<file path="config.mk">
export PLATFORM = ihp-sg13g2
export DESIGN_NAME = lzrw1_group_packer
export DESIGN_NICKNAME = d
export VERILOG_FILES = /design/src/rtl/lzrw1_group_packer.sv
export SDC_FILE = /design/constraint.sdc
export NUM_CORES = 1
export LEC_CHECK = 0
export BUFFER_PORTS_ARGS = -buffer_cell sg13g2_buf_2
export CAP_MARGIN = 25
export CORE_MARGIN = 20
export CORE_UTILIZATION = 56
export DETAILED_ROUTE_END_ITERATION = 6
export PLACE_DENSITY = 0.82
export SLEW_MARGIN = 10
export SYNTH_ARGS = -nofsm -noshare
export SYNTH_HDL_FRONTEND = slang
export SYNTH_SLANG_ARGS = --single-unit
</file>
<file path="constraint.sdc">
create_clock -name clock -period 7.2 [get_ports clock]
set_clock_uncertainty 0.1 [all_clocks]
set_input_delay 0.72 -clock clock [delete_from_list [all_inputs] [get_ports clock]]
set_output_delay 0.72 -clock clock [all_outputs]
set_load 0.03 [all_outputs]
</file>
<file path="src/rtl/lzrw1_group_packer.sv">
// LZRW1 group writer: packs literal/copy items into groups and serializes control word + item bytes.
// Optional statistics counters are built only when LZRW1_PACK_STATS_EN is defined.
module lzrw1_group_packer #(
  parameter int unsigned GROUP_ITEMS = 16
) (
  input  logic        clock,
  input  logic        reset,
  input  logic        tok_valid,
  output logic        tok_ready,
  input  logic        tok_is_copy,
  input  logic [15:0] tok_data,
  input  logic        tok_last,
  output logic        out_valid,
  input  logic        out_ready,
  output logic [7:0]  out_byte,
  output logic        out_last,
  output logic        packer_busy,
  output logic [31:0] stat_items,
  output logic [31:0] stat_bytes
);

  localparam int unsigned CTRL_BYTES = GROUP_ITEMS / 8;
  localparam int unsigned BUF_BYTES  = 2 * GROUP_ITEMS;
  localparam int unsigned CNT_W      = $clog2(BUF_BYTES + 1);
  localparam int unsigned BUF_AW     = $clog2(BUF_BYTES);
  localparam int unsigned ITEM_W     = $clog2(GROUP_ITEMS + 1);
  localparam int unsigned CTRL_AW    = $clog2(GROUP_ITEMS);

  localparam logic [1:0] FILL      = 2'd0;
  localparam logic [1:0] EMIT_CTRL = 2'd1;
  localparam logic [1:0] EMIT_DATA = 2'd2;

  logic [1:0]             state_q, state_d;
  logic [GROUP_ITEMS-1:0] ctrl_q, ctrl_d;
  logic [7:0]             data_buf_q [BUF_BYTES];
  logic [7:0]             data_buf_d [BUF_BYTES];
  logic [ITEM_W-1:0]      item_cnt_q, item_cnt_d;
  logic [CNT_W-1:0]       byte_cnt_q, byte_cnt_d;
  logic [CNT_W-1:0]       ptr_q, ptr_d;
  logic                   last_grp_q, last_grp_d;
  logic                   tok_ready_q, tok_ready_d;
  logic                   out_valid_q, out_valid_d;
  logic [7:0]             out_byte_q, out_byte_d;
  logic                   out_last_q, out_last_d;
  logic                   packer_busy_q, packer_busy_d;

  logic                   accept;
  logic                   out_fire;
  logic [BUF_AW-1:0]      wr_idx;

  assign accept   = tok_valid && tok_ready_q && (state_q == FILL);
  assign out_fire = out_valid_q && out_ready;
  assign wr_idx   = BUF_AW'(byte_cnt_q);

  // Next-state, buffer fill and output byte selection.
  always_comb begin
    state_d       = state_q;
    ctrl_d        = ctrl_q;
    data_buf_d    = data_buf_q;
    item_cnt_d    = item_cnt_q;
    byte_cnt_d    = byte_cnt_q;
    ptr_d         = ptr_q;
    last_grp_d    = last_grp_q;
    out_valid_d   = out_valid_q;
    out_byte_d    = out_byte_q;
    out_last_d    = out_last_q;

    case (state_q)
      FILL: begin
        if (accept) begin
          ctrl_d[CTRL_AW'(item_cnt_q)] = tok_is_copy;
          if (tok_is_copy) begin
            data_buf_d[wr_idx]               = tok_data[15:8];
            data_buf_d[wr_idx + BUF_AW'(1)]  = tok_data[7:0];
            byte_cnt_d                       = byte_cnt_q + CNT_W'(2);
          end else begin
            data_buf_d[wr_idx] = tok_data[7:0];
            byte_cnt_d         = byte_cnt_q + CNT_W'(1);
          end
          item_cnt_d = item_cnt_q + ITEM_W'(1);
          if ((item_cnt_d == ITEM_W'(GROUP_ITEMS)) || tok_last) begin
            last_grp_d  = tok_last;
            state_d     = EMIT_CTRL;
            ptr_d       = '0;
            out_valid_d = 1'b1;
            out_byte_d  = ctrl_d[7:0];
            out_last_d  = 1'b0;
          end
        end
      end
      EMIT_CTRL: begin
        // Control word goes out LSB first by shifting it down one byte per handshake.
        if (out_fire) begin
          if (ptr_q == CNT_W'(CTRL_BYTES - 1)) begin
            state_d    = EMIT_DATA;
            ptr_d      = '0;
            out_byte_d = data_buf_q[0];
            out_last_d = last_grp_q && (byte_cnt_q == CNT_W'(1));
          end else begin
            ctrl_d     = ctrl_q >> 8;
            ptr_d      = ptr_q + CNT_W'(1);
            out_byte_d = ctrl_d[7:0];
          end
        end
      end
      EMIT_DATA: begin
        if (out_fire) begin
          if ((ptr_q + CNT_W'(1)) == byte_cnt_q) begin
            state_d     = FILL;
            ctrl_d      = '0;
            item_cnt_d  = '0;
            byte_cnt_d  = '0;
            last_grp_d  = 1'b0;
            ptr_d       = '0;
            out_valid_d = 1'b0;
            out_byte_d  = '0;
            out_last_d  = 1'b0;
          end else begin
            ptr_d      = ptr_q + CNT_W'(1);
            out_byte_d = data_buf_q[BUF_AW'(ptr_d)];
            out_last_d = last_grp_q && ((ptr_d + CNT_W'(1)) == byte_cnt_q);
          end
        end
      end
      default: begin
        state_d = FILL;
      end
    endcase

    tok_ready_d   = (state_d == FILL);
    packer_busy_d = (state_d != FILL);
  end

  always_ff @(posedge clock or posedge reset) begin
    if (reset) begin
      state_q       <= FILL;
      ctrl_q        <= '0;
      item_cnt_q    <= '0;
      byte_cnt_q    <= '0;
      ptr_q         <= '0;
      last_grp_q    <= 1'b0;
      tok_ready_q   <= 1'b1;
      out_valid_q   <= 1'b0;
      out_byte_q    <= '0;
      out_last_q    <= 1'b0;
      packer_busy_q <= 1'b0;
      for (int i = 0; i < int'(BUF_BYTES); i++) begin
        data_buf_q[i] <= '0;
      end
    end else begin
      state_q       <= state_d;
      ctrl_q        <= ctrl_d;
      item_cnt_q    <= item_cnt_d;
      byte_cnt_q    <= byte_cnt_d;
      ptr_q         <= ptr_d;
      last_grp_q    <= last_grp_d;
      tok_ready_q   <= tok_ready_d;
      out_valid_q   <= out_valid_d;
      out_byte_q    <= out_byte_d;
      out_last_q    <= out_last_d;
      packer_busy_q <= packer_busy_d;
      data_buf_q    <= data_buf_d;
    end
  end

  assign tok_ready   = tok_ready_q;
  assign out_valid   = out_valid_q;
  assign out_byte    = out_byte_q;
  assign out_last    = out_last_q;
  assign packer_busy = packer_busy_q;

`ifdef LZRW1_PACK_STATS_EN
  logic [31:0] stat_items_q, stat_items_d;
  logic [31:0] stat_bytes_q, stat_bytes_d;

  // Free-running accept/handshake counters, wrapping modulo 2^32.
  always_comb begin
    stat_items_d = stat_items_q;
    stat_bytes_d = stat_bytes_q;
    if (accept) begin
      stat_items_d = stat_items_q + 32'd1;
    end
    if (out_fire) begin
      stat_bytes_d = stat_bytes_q + 32'd1;
    end
  end

  always_ff @(posedge clock or posedge reset) begin
    if (reset) begin
      stat_items_q <= '0;
      stat_bytes_q <= '0;
    end else begin
      stat_items_q <= stat_items_d;
      stat_bytes_q <= stat_bytes_d;
    end
  end

  assign stat_items = stat_items_q;
  assign stat_bytes = stat_bytes_q;
`else
  assign stat_items = '0;
  assign stat_bytes = '0;
`endif

endmodule
</file>
==> results.cfg, run 1 <==
[clock_network]
clk_path_buf_depth = 3
cts_tree = built
ctsHoldBuffers = 0
cts_resized = 0
cts_buffers = 47
cts.sinks = 304
post-cts-setup-buffer-count = 0
htree_levels = 3
root_buffer = buf_8
clkTransAtPathRegs_ps = 30
clk_latency_ps = 320

[drt]
vias = 18500
wl_per_cell_um = 38.7
drtPass1Iterations = 5
drc = 0
ant_nets = 0
drt_iter0_drc = 2147
drt_wl_total_um = 90200
routed_via_density = 7.92

[global_route]
grt_max_degree = 9
grt_pass1_wl_um = 132000
grt_pass1_vias = 17200
antenna_found_initial = 0
grt-ovfl-total = 0
grt_usage = 0.141

[synthesis]
ys.flop_type = dfrbpq_1
yosys-top-cells-count = o21ai_1 (346), dfrbpq_1 (304), a22oi_1 (268)
synth.avg_cell_area_um2 = 14.9
syn-cell-area_um2 = 33900
yosysMostFrequentCell = o21ai_1
yosysTopAreaCellShare = 0.440
ys_ff_latch = 304
yosysWarnings = 1
synth_top_area_cell = dfrbpq_1
synth_cells = 2268
yosys-top-cells-area = dfrbpq_1 (44%), o21ai_1 (9.3%), a22oi_1 (8.6%)
seq_area_frac_synth = 0.440
ys_types = 36

[die]
die_area_um2 = 81700
die_w_um = 286
initial_core_util = 0.571
core_um2 = 59300
tap_cells = 0
ioPinCount = 98
rows = 64
fp.dieH_um = 286

[final_layout]
num-fill-cells = 3073
insertedDiodeCount = 0
nets = 2353
final_layout_size_suffix_gt1_frac = 0.0395
area_growth_syn_to_layout_pct = 3.93

[sta]
rsz0062_at_grt = false
drv_slew = 0
worst_pin_slew_ps = 794
finalHoldViolations = 0
drv_fanout = 0
relSlewSlack = 0.683
timing.final.crit_period_ps = 2680
max_freq_mhz = 373
fin_crit_sh = 0.373
setup_viol = 0
setup_tns_ps = 0

[setup_path]
critPathRequiredTime_ps = 7270
start_kind = flip-flop
cp.arrival_ps = 2760
path_class = flip-flop to flip-flop
cp_max_fo = 8
end_kind = flip-flop

[placement]
place.detailed.hpwl_um = 70600
port_buffers = 33
gp_congestion = 0.665

[power]
power_mw = 6.14
powerDensity_nw_per_um2 = 175
max-vdd-ir-drop_v = 0.00672
leakage_nw = 1700

[status]
run_status = finished, final reports clean

[min_path]
hp-class = flip-flop to flip-flop

[run]
maxCapViolations = 0
where the power goes:
group          total [mW]  switching, mW  internal, mW
clock network        1.40          0.498         0.896
logic                1.76           1.15         0.614
registers            2.98          0.169          2.81
layout make-up:
class | count | area, um2 | share of cell area
clock buffer | 49 | 2030 | 0.0576
inverter | 40 | 220 | 0.00624
tie | 64 | 464 | 0.0132
timing repair buffer | 340 | 2530 | 0.0718
sequential | 304 | 14900 | 0.423
multi-input combinational | 1534 | 15100 | 0.428
kinds of logic (layout without fill, tap and decap cells):
| group | count (synthesis) | after routing | synth area share |
|---|---|---|---|
| buf+inv | 429 | 429 | 0.115 |
| other cells | 1 | 64 | 0.000214 |
| simple gates | 624 | 624 | 0.148 |
| compound gates | 838 | 838 | 0.245 |
| flops | 304 | 304 | 0.440 |
| xor+xnor | 17 | 17 | 0.00729 |
| mux | 55 | 55 | 0.0442 |
cells in the final DEF, fill, tap and decap left out, drive strengths merged, types with 20 or more instances in the layout:
| cell | instances |
|---|---|
| buf | 389 |
| o21ai | 346 |
| dfrbpq | 304 |
| a22oi | 268 |
| nand2 | 257 |
| a21oi | 174 |
| nor2 | 158 |
| tielo | 64 |
| and2 | 50 |
| nand2b | 42 |
| inv | 40 |
| nor3 | 40 |
| mux2 | 30 |
| a21o | 27 |
| mux4 | 25 |
| a221oi | 23 |
| nor2b | 23 |
| nand3 | 20 |
sequential cells by signal (all words and copies together), names as in the netlist, 2 cells and up:
register	flops
byte_cnt_q	6
state_q	2
item_cnt_q	5
out_byte	8
data_buf_q	256
ptr_q	6
ctrl_q	16
worst max-delay path, stage by stage, from the launching register on:
cell and delay (ps):
dfrbpq_1 240, buf_1 170, inv_1 190, buf_1 260, buf_1 290, buf_1 330, buf_1 220, a22oi_1 90
a21oi_1 130, nor2_1 70, nor3_1 280, o21ai_1 150
stage by stage:
stage	area, um2	util	cells	worst slack [ps]	hold slack [ps]
2_1_floorplan	34300	-	2331	1050	160
3_3_place_gp	33200	0.559	2282	4600	172
3_5_place_dp	33200	0.559	2282	4520	174
4_1_cts	35200	0.593	2331	4670	181
5_1_grt	35200	0.593	2331	4460	198
6_report	35200	0.593	2331	4520	181
layer usage:
| layer | part of all wire | wire (um) | GRT usage |
|---|---|---|---|
| Metal5 | 0.018 | 1610 | 0.00465 |
| Metal2 | 0.41 | 36900 | 0.321 |
| Metal4 | 0.14 | 12300 | 0.0277 |
| Metal3 | 0.44 | 39500 | 0.225 |
path summary, 6_finish.rpt:
kind | startpoint | end | slack [ps] | cells past startpoint
min in group asynchronous | reset | data_buf_q[92] | 680 | 2
worst min-delay path | data_buf_q[134] | data_buf_q[134] | 180 | 2
worst max-delay path | ptr_q[0] | out_byte[7] | 4520 | 11
worst min register to register | data_buf_q[134] | data_buf_q[134] | 180 | 2
worst max register to register | ptr_q[0] | out_byte[7] | 4520 | 11
max in group asynchronous | reset | ctrl_q[14] | 4800 | 8
(Power assumes the default switching activity.)
==> run 2: changes to the inputs <==
PLACE_DENSITY = 0.85   (was 0.82)
clock period = 2.35 ns   (was 7.2 ns; I/O delays follow)
==> run 2 against run 1 <==
  * Combinational power grew to 3.1 times the previous value
  * Final cell count grew 1.4%
  * Via count grew 3.0%
  * Count of clock-buffer cells in the layout is the same
  * Die area is the same
  * Design area grew 0.87%
  * Clock power grew to 3.1 times the previous value
  * Global-route usage grew 0.14 points
  * Non-clock buffer count grew 33
  * Critical path depth shrank 1
  * Worst setup slack lost 4400 ps
  * Core utilization grew 0.51 points
  * Largest cell class unchanged
  * Largest power group unchanged
  * Highest routed layer unchanged
==> results.cfg, run 2 (synthesis results as in run 1) <==
[setup_path]
cp.arrival_ps = 2280
start_kind = flip-flop
end_kind = flip-flop
critPathRequiredTime_ps = 2430
path_class = flip-flop to flip-flop
cp_max_fo = 8

[global_route]
grt-ovfl-total = 0
grt_pass1_wl_um = 133000
grt_max_degree = 9
grt_pass1_vias = 17500
antenna_found_initial = 0
grt_usage = 0.143

[final_layout]
layout_common_cells = o21ai_1 (346), buf_1 (322), dfrbpq_1 (304), a22oi_1 (268), nand2_1 (255)
nets = 2386
area_growth_syn_to_layout_pct = 4.83
regMostFlops = data_buf_q
insertedDiodeCount = 0
layout_commonest_cell = o21ai_1
num-fill-cells = 3019
largest_register_ffs = 256
final_layout_size_suffix_gt1_frac = 0.0465

[sta]
finalHoldViolations = 0
drv_slew = 0
holdWs_ps = 77.9
drv_fanout = 0
setup_viol = 0
fin_crit_sh = 0.936
max_freq_mhz = 455
rsz0062_at_grt = false
worst_pin_slew_ps = 538
timing.final.crit_period_ps = 2200
relSlewSlack = 0.785
setup_tns_ps = 0

[drt]
drtPass1Iterations = 5
ant_nets = 0
drt_iter0_drc = 2261
drt_wl_total_um = 91400
vias = 19000
routed_via_density = 8.05
wl_per_cell_um = 38.7
drc = 0

[clock_network]
cts_resized = 0
cts_tree = built
clk_path_buf_depth = 3
clkTransAtPathRegs_ps = 30
post-cts-setup-buffer-count = 0
cts_buffers = 47
clk_latency_ps = 320
cts.sinks = 304
htree_levels = 3
root_buffer = buf_8

[power]
switchingPower_mw = 5.60
powerDensity_nw_per_um2 = 533
p_seq_frac = 0.486
p_int_mw = 13.3
clock_power_share = 0.227
leakage_nw = 1700
max-vdd-ir-drop_v = 0.0106
switching_share = 0.296
combPwrFrac = 0.287

[die]
tap_cells = 0
rows = 64
die_area_um2 = 81700
ioPinCount = 98
core_um2 = 59300
fp.dieH_um = 286
initial_core_util = 0.571
die_w_um = 286

[status]
run_status = finished, final reports clean

[min_path]
hp-class = input pin to flip-flop

[run]
maxCapViolations = 0

[placement]
port_buffers = 33
gp_congestion = 0.641
place.detailed.hpwl_um = 71900
-- run 2: cell count changes in the layout (fill, tap and decap cells not counted) --
cell / delta
buf_1: +15
buf_2: +15
buf_4: +1
buf_8: +1
dlygate4sd3_1: +1
inv_1: -1
inv_4: +1
-- run 2: worst max-delay path, cell delays in order (launching register included) --
cell and delay, ps:
dfrbpq_1 250, buf_1 170, buf_1 200, buf_2 220
buf_1 280, mux2_1 220, mux4_1 220, o21ai_1 60
o21ai_1 80, nor2_1 160, o21ai_1 100
-- run 2: layout make-up --
type	count	area, um2	share of cell area
timing repair buffer	373	2830	0.0797
tie	64	464	0.0131
multi-input combinational	1534	15100	0.424
sequential	304	14900	0.420
clock buffer	49	2030	0.0571
inverter	40	225	0.00634
-- run 2: path summary, 6_finish.rpt --
| check | from | to | slack [ps] | depth (start not counted) |
|---|---|---|---|---|
| worst max-delay path | ptr_q[1] | out_byte[5] | 150 | 10 |
| worst min-delay path | out_ready | out_valid | 80 | 3 |
| worst max register to register | ptr_q[1] | out_byte[5] | 150 | 10 |
| worst min register to register | data_buf_q[164] | data_buf_q[164] | 180 | 2 |
| max in group asynchronous | reset | data_buf_q[79] | 1320 | 5 |
| min in group asynchronous | reset | data_buf_q[172] | 250 | 3 |
-- run 2: routing by layer --
metal,track usage,routed length [um],part of all wire
Metal2,0.331,36300,0.40
Metal3,0.213,38000,0.42
Metal4,0.0393,15600,0.17
Metal5,0.00389,1490,0.016
-- run 2: metrics by stage --
step | utilization | total power, mW | instance area (um2) | instances | setup WS (ps)
after detailed placement | 0.564 | 14.4 | 33400 | 2314 | 280
after global routing | 0.598 | 19.5 | 35500 | 2364 | 43.1
after global placement | 0.564 | 14.2 | 33400 | 2314 | 348
after floorplan | - | 13.1 | 34300 | 2331 | 482
after CTS | 0.598 | 18.6 | 35500 | 2364 | 234
final | 0.598 | 18.9 | 35500 | 2364 | 151
-- run 2: repair_timing --
item | in CTS | in global routing
hold buffers | 1 | 0
setup endpoints to repair | 0 | 0
hold endpoints to repair | 1 | 0
-- run 2: power groups by stage --
stage	combinational [mW]	sequential (mW)	clock, mW
floorplan	4.12	9.02	0
global placement	5.02	9.20	0
detailed placement	5.16	9.23	0
CTS	5.21	9.18	4.25
global route	5.77	9.26	4.43
finish	5.43	9.20	4.29
==> run 3: changes to the inputs <==
ABC_AREA = 1   (was default)
==> run 3 against run 2 <==
  * Global-route usage down 0.49 points
  * Design area shrank 2.4%
  * Worst setup slack better by 17 ps
  * Highest routed layer unchanged
  * Critical path depth up 1
==> results.cfg, run 3 <==
[sta]
fin_crit_sh = 0.929
finalHoldViolations = 0
max_freq_mhz = 458
setup_viol = 0
timing.final.crit_period_ps = 2180
rsz0062_at_grt = false
drv_slew = 0
setup_tns_ps = 0
relSlewSlack = 0.771
worst_pin_slew_ps = 575
drv_fanout = 0

[setup_path]
critPathRequiredTime_ps = 2430
path_class = flip-flop to flip-flop
start_kind = flip-flop
cp.arrival_ps = 2260
cp_max_fo = 8
end_kind = flip-flop

[synthesis]
yosysWarnings = 1
ys_types = 32
syn-cell-area_um2 = 32200
ys_ff_latch = 304
synth.avg_cell_area_um2 = 14.0
yosysMostFrequentCell = nand2_1
yosys-top-cells-count = nand2_1 (346), a22oi_1 (329), dfrbpq_1 (304)
yosys-top-cells-area = dfrbpq_1 (46%), a22oi_1 (11%), nand2_1 (7.8%)
yosysTopAreaCellShare = 0.463
synth_top_area_cell = dfrbpq_1
synth_cells = 2301
seq_area_frac_synth = 0.463
ys.flop_type = dfrbpq_1

[die]
initial_core_util = 0.574
die_w_um = 280
core_um2 = 56100
tap_cells = 0
fp.dieH_um = 280
ioPinCount = 98
die_area_um2 = 78300
rows = 62

[clock_network]
clk_latency_ps = 320
root_buffer = buf_8
htree_levels = 3
cts_buffers = 47
clkTransAtPathRegs_ps = 30
cts_resized = 0
cts_tree = built
cts.sinks = 304
clk_path_buf_depth = 3

[power]
p_seq_frac = 0.495
max-vdd-ir-drop_v = 0.0256
switchingPower_mw = 3.94
leakage_nw = 1530
powerDensity_nw_per_um2 = 425
clock_power_share = 0.290
switching_share = 0.267
p_int_mw = 10.8
combPwrFrac = 0.215

[placement]
gp_congestion = 0.656
place_inst = 2396
place.detailed.hpwl_um = 65700
port_buffers = 33

[global_route]
grt-ovfl-total = 0
grt_max_degree = 9
grt_pass1_vias = 17200
grt_pass1_wl_um = 125000
antenna_found_initial = 0
grt_usage = 0.138

[drt]
ant_nets = 0
wl_per_cell_um = 34.6
dr_wl_metal3_um = 37200
drt_wl_total_um = 84600
drt-metal2-wl_um = 34700
dr_wl_metal4_um = 11400
drt_iter0_drc = 1697
drc = 0
vias = 18300
drtPass1Iterations = 5
routed_via_density = 7.48

[final_layout]
regMostFlops = data_buf_q
stdcell_count = 2446
insertedDiodeCount = 0
largest_register_ffs = 256
area_growth_syn_to_layout_pct = 7.60
nets = 2468
register_area_um2 = 14900
multi_input_area_um2 = 13800
layout_common_cells = nand2_1 (346), a22oi_1 (329), dfrbpq_1 (304), buf_1 (300), nor2_1 (230)
final_layout_size_suffix_gt1_frac = 0.0531
layout_commonest_cell = nand2_1
num-fill-cells = 2881

[status]
run_status = finished, final reports clean

[min_path]
hp-class = input pin to flip-flop

[run]
maxCapViolations = 0
## run 3: cell types whose count changed after synthesis, moves of 24 or more
cell / before / now
nand3_1: 20 / 144
o21ai_1: 346 / 226
nand2_1: 255 / 346
inv_1: 39 / 120
nor2_1: 156 / 230
a22oi_1: 268 / 329
buf_2: 121 / 62
and2_1: 50 / 1
nand2b_1: 42 / 8
buf_4: 48 / 21
mux2_1: 30 / 4
mux4_1: 25 / 0
buf_1: 205 / 229
## run 3: metal layers
metal   vias up  share of wire  GRT usage
Metal1     8333              -          -
Metal2     8348           0.41      0.310
Metal3     1504           0.44      0.223
Metal4      118           0.13     0.0256
Metal5        -          0.015    0.00412
## run 3: path summary, 6_finish.rpt
path                            startpoint         endpoint  slack [ps]  cells after the start
max                          byte_cnt_q[1]  data_buf_q[114]         170                     11
min                            tok_data[1]  data_buf_q[217]          50                      3
max reg2reg                  byte_cnt_q[1]  data_buf_q[114]         170                     11
min reg2reg                data_buf_q[185]  data_buf_q[185]         190                      2
max in group asynchronous            reset  data_buf_q[170]        1250                      5
min in group asynchronous            reset  data_buf_q[219]         180                      3
## run 3: cells by family (layout without fill, tap and decap cells)
group | after synthesis | in the layout | share of synthesized area
flops | 304 | 304 | 0.463
compound gates | 733 | 733 | 0.227
other cells | 1 | 64 | 0.000225
xor+xnor | 9 | 9 | 0.00406
simple gates | 798 | 798 | 0.195
buf+inv | 452 | 534 | 0.109
mux | 4 | 4 | 0.00225
## run 3: power by group through the flow
stage	clock network, mW	logic, mW	registers [mW]
final	4.27	3.16	7.29
after global routing	4.41	3.37	7.30
after CTS	4.24	3.03	7.28
after detailed placement	0	3.00	7.34
after global placement	0	2.94	7.34
after floorplan	0	1.96	7.34
## run 3: through the flow
stage	instance area [um2]	utilization	hold WS, ps	worst slack (ps)	power, mW
6_report	34600	0.617	48.2	168	14.7
5_1_grt	34600	0.617	6.40	57.9	15.1
4_1_cts	34600	0.617	2.97	285	14.6
3_5_place_dp	32600	0.581	181	316	10.3
3_3_place_gp	32600	0.581	179	349	10.3
2_1_floorplan	32700	-	165	482	9.30
## run 3: final cells by class
class | count | area share
Tie cell | 64 | 0.0134
Multi-Input combinational cell | 1544 | 0.398
Inverter | 130 | 0.0213
Clock buffer | 49 | 0.0585
Sequential cell | 304 | 0.430
Timing Repair Buffer | 355 | 0.0786
## run 3: critical path, cell delays in order, from the launching register on
cell and delay (ps):
dfrbpq_1 270, nand2_2 100, buf_1 190, nor2_2 200
nor2_1 90, nor2_2 80, nand3_1 170, nor2_1 230
buf_1 190, buf_1 200, a21oi_1 120, a22oi_1 100
## run 3: timing repair
item	CTS	global route
setup buffers	0	0
hold endpoints to repair	0	1
hold buffers	0	1
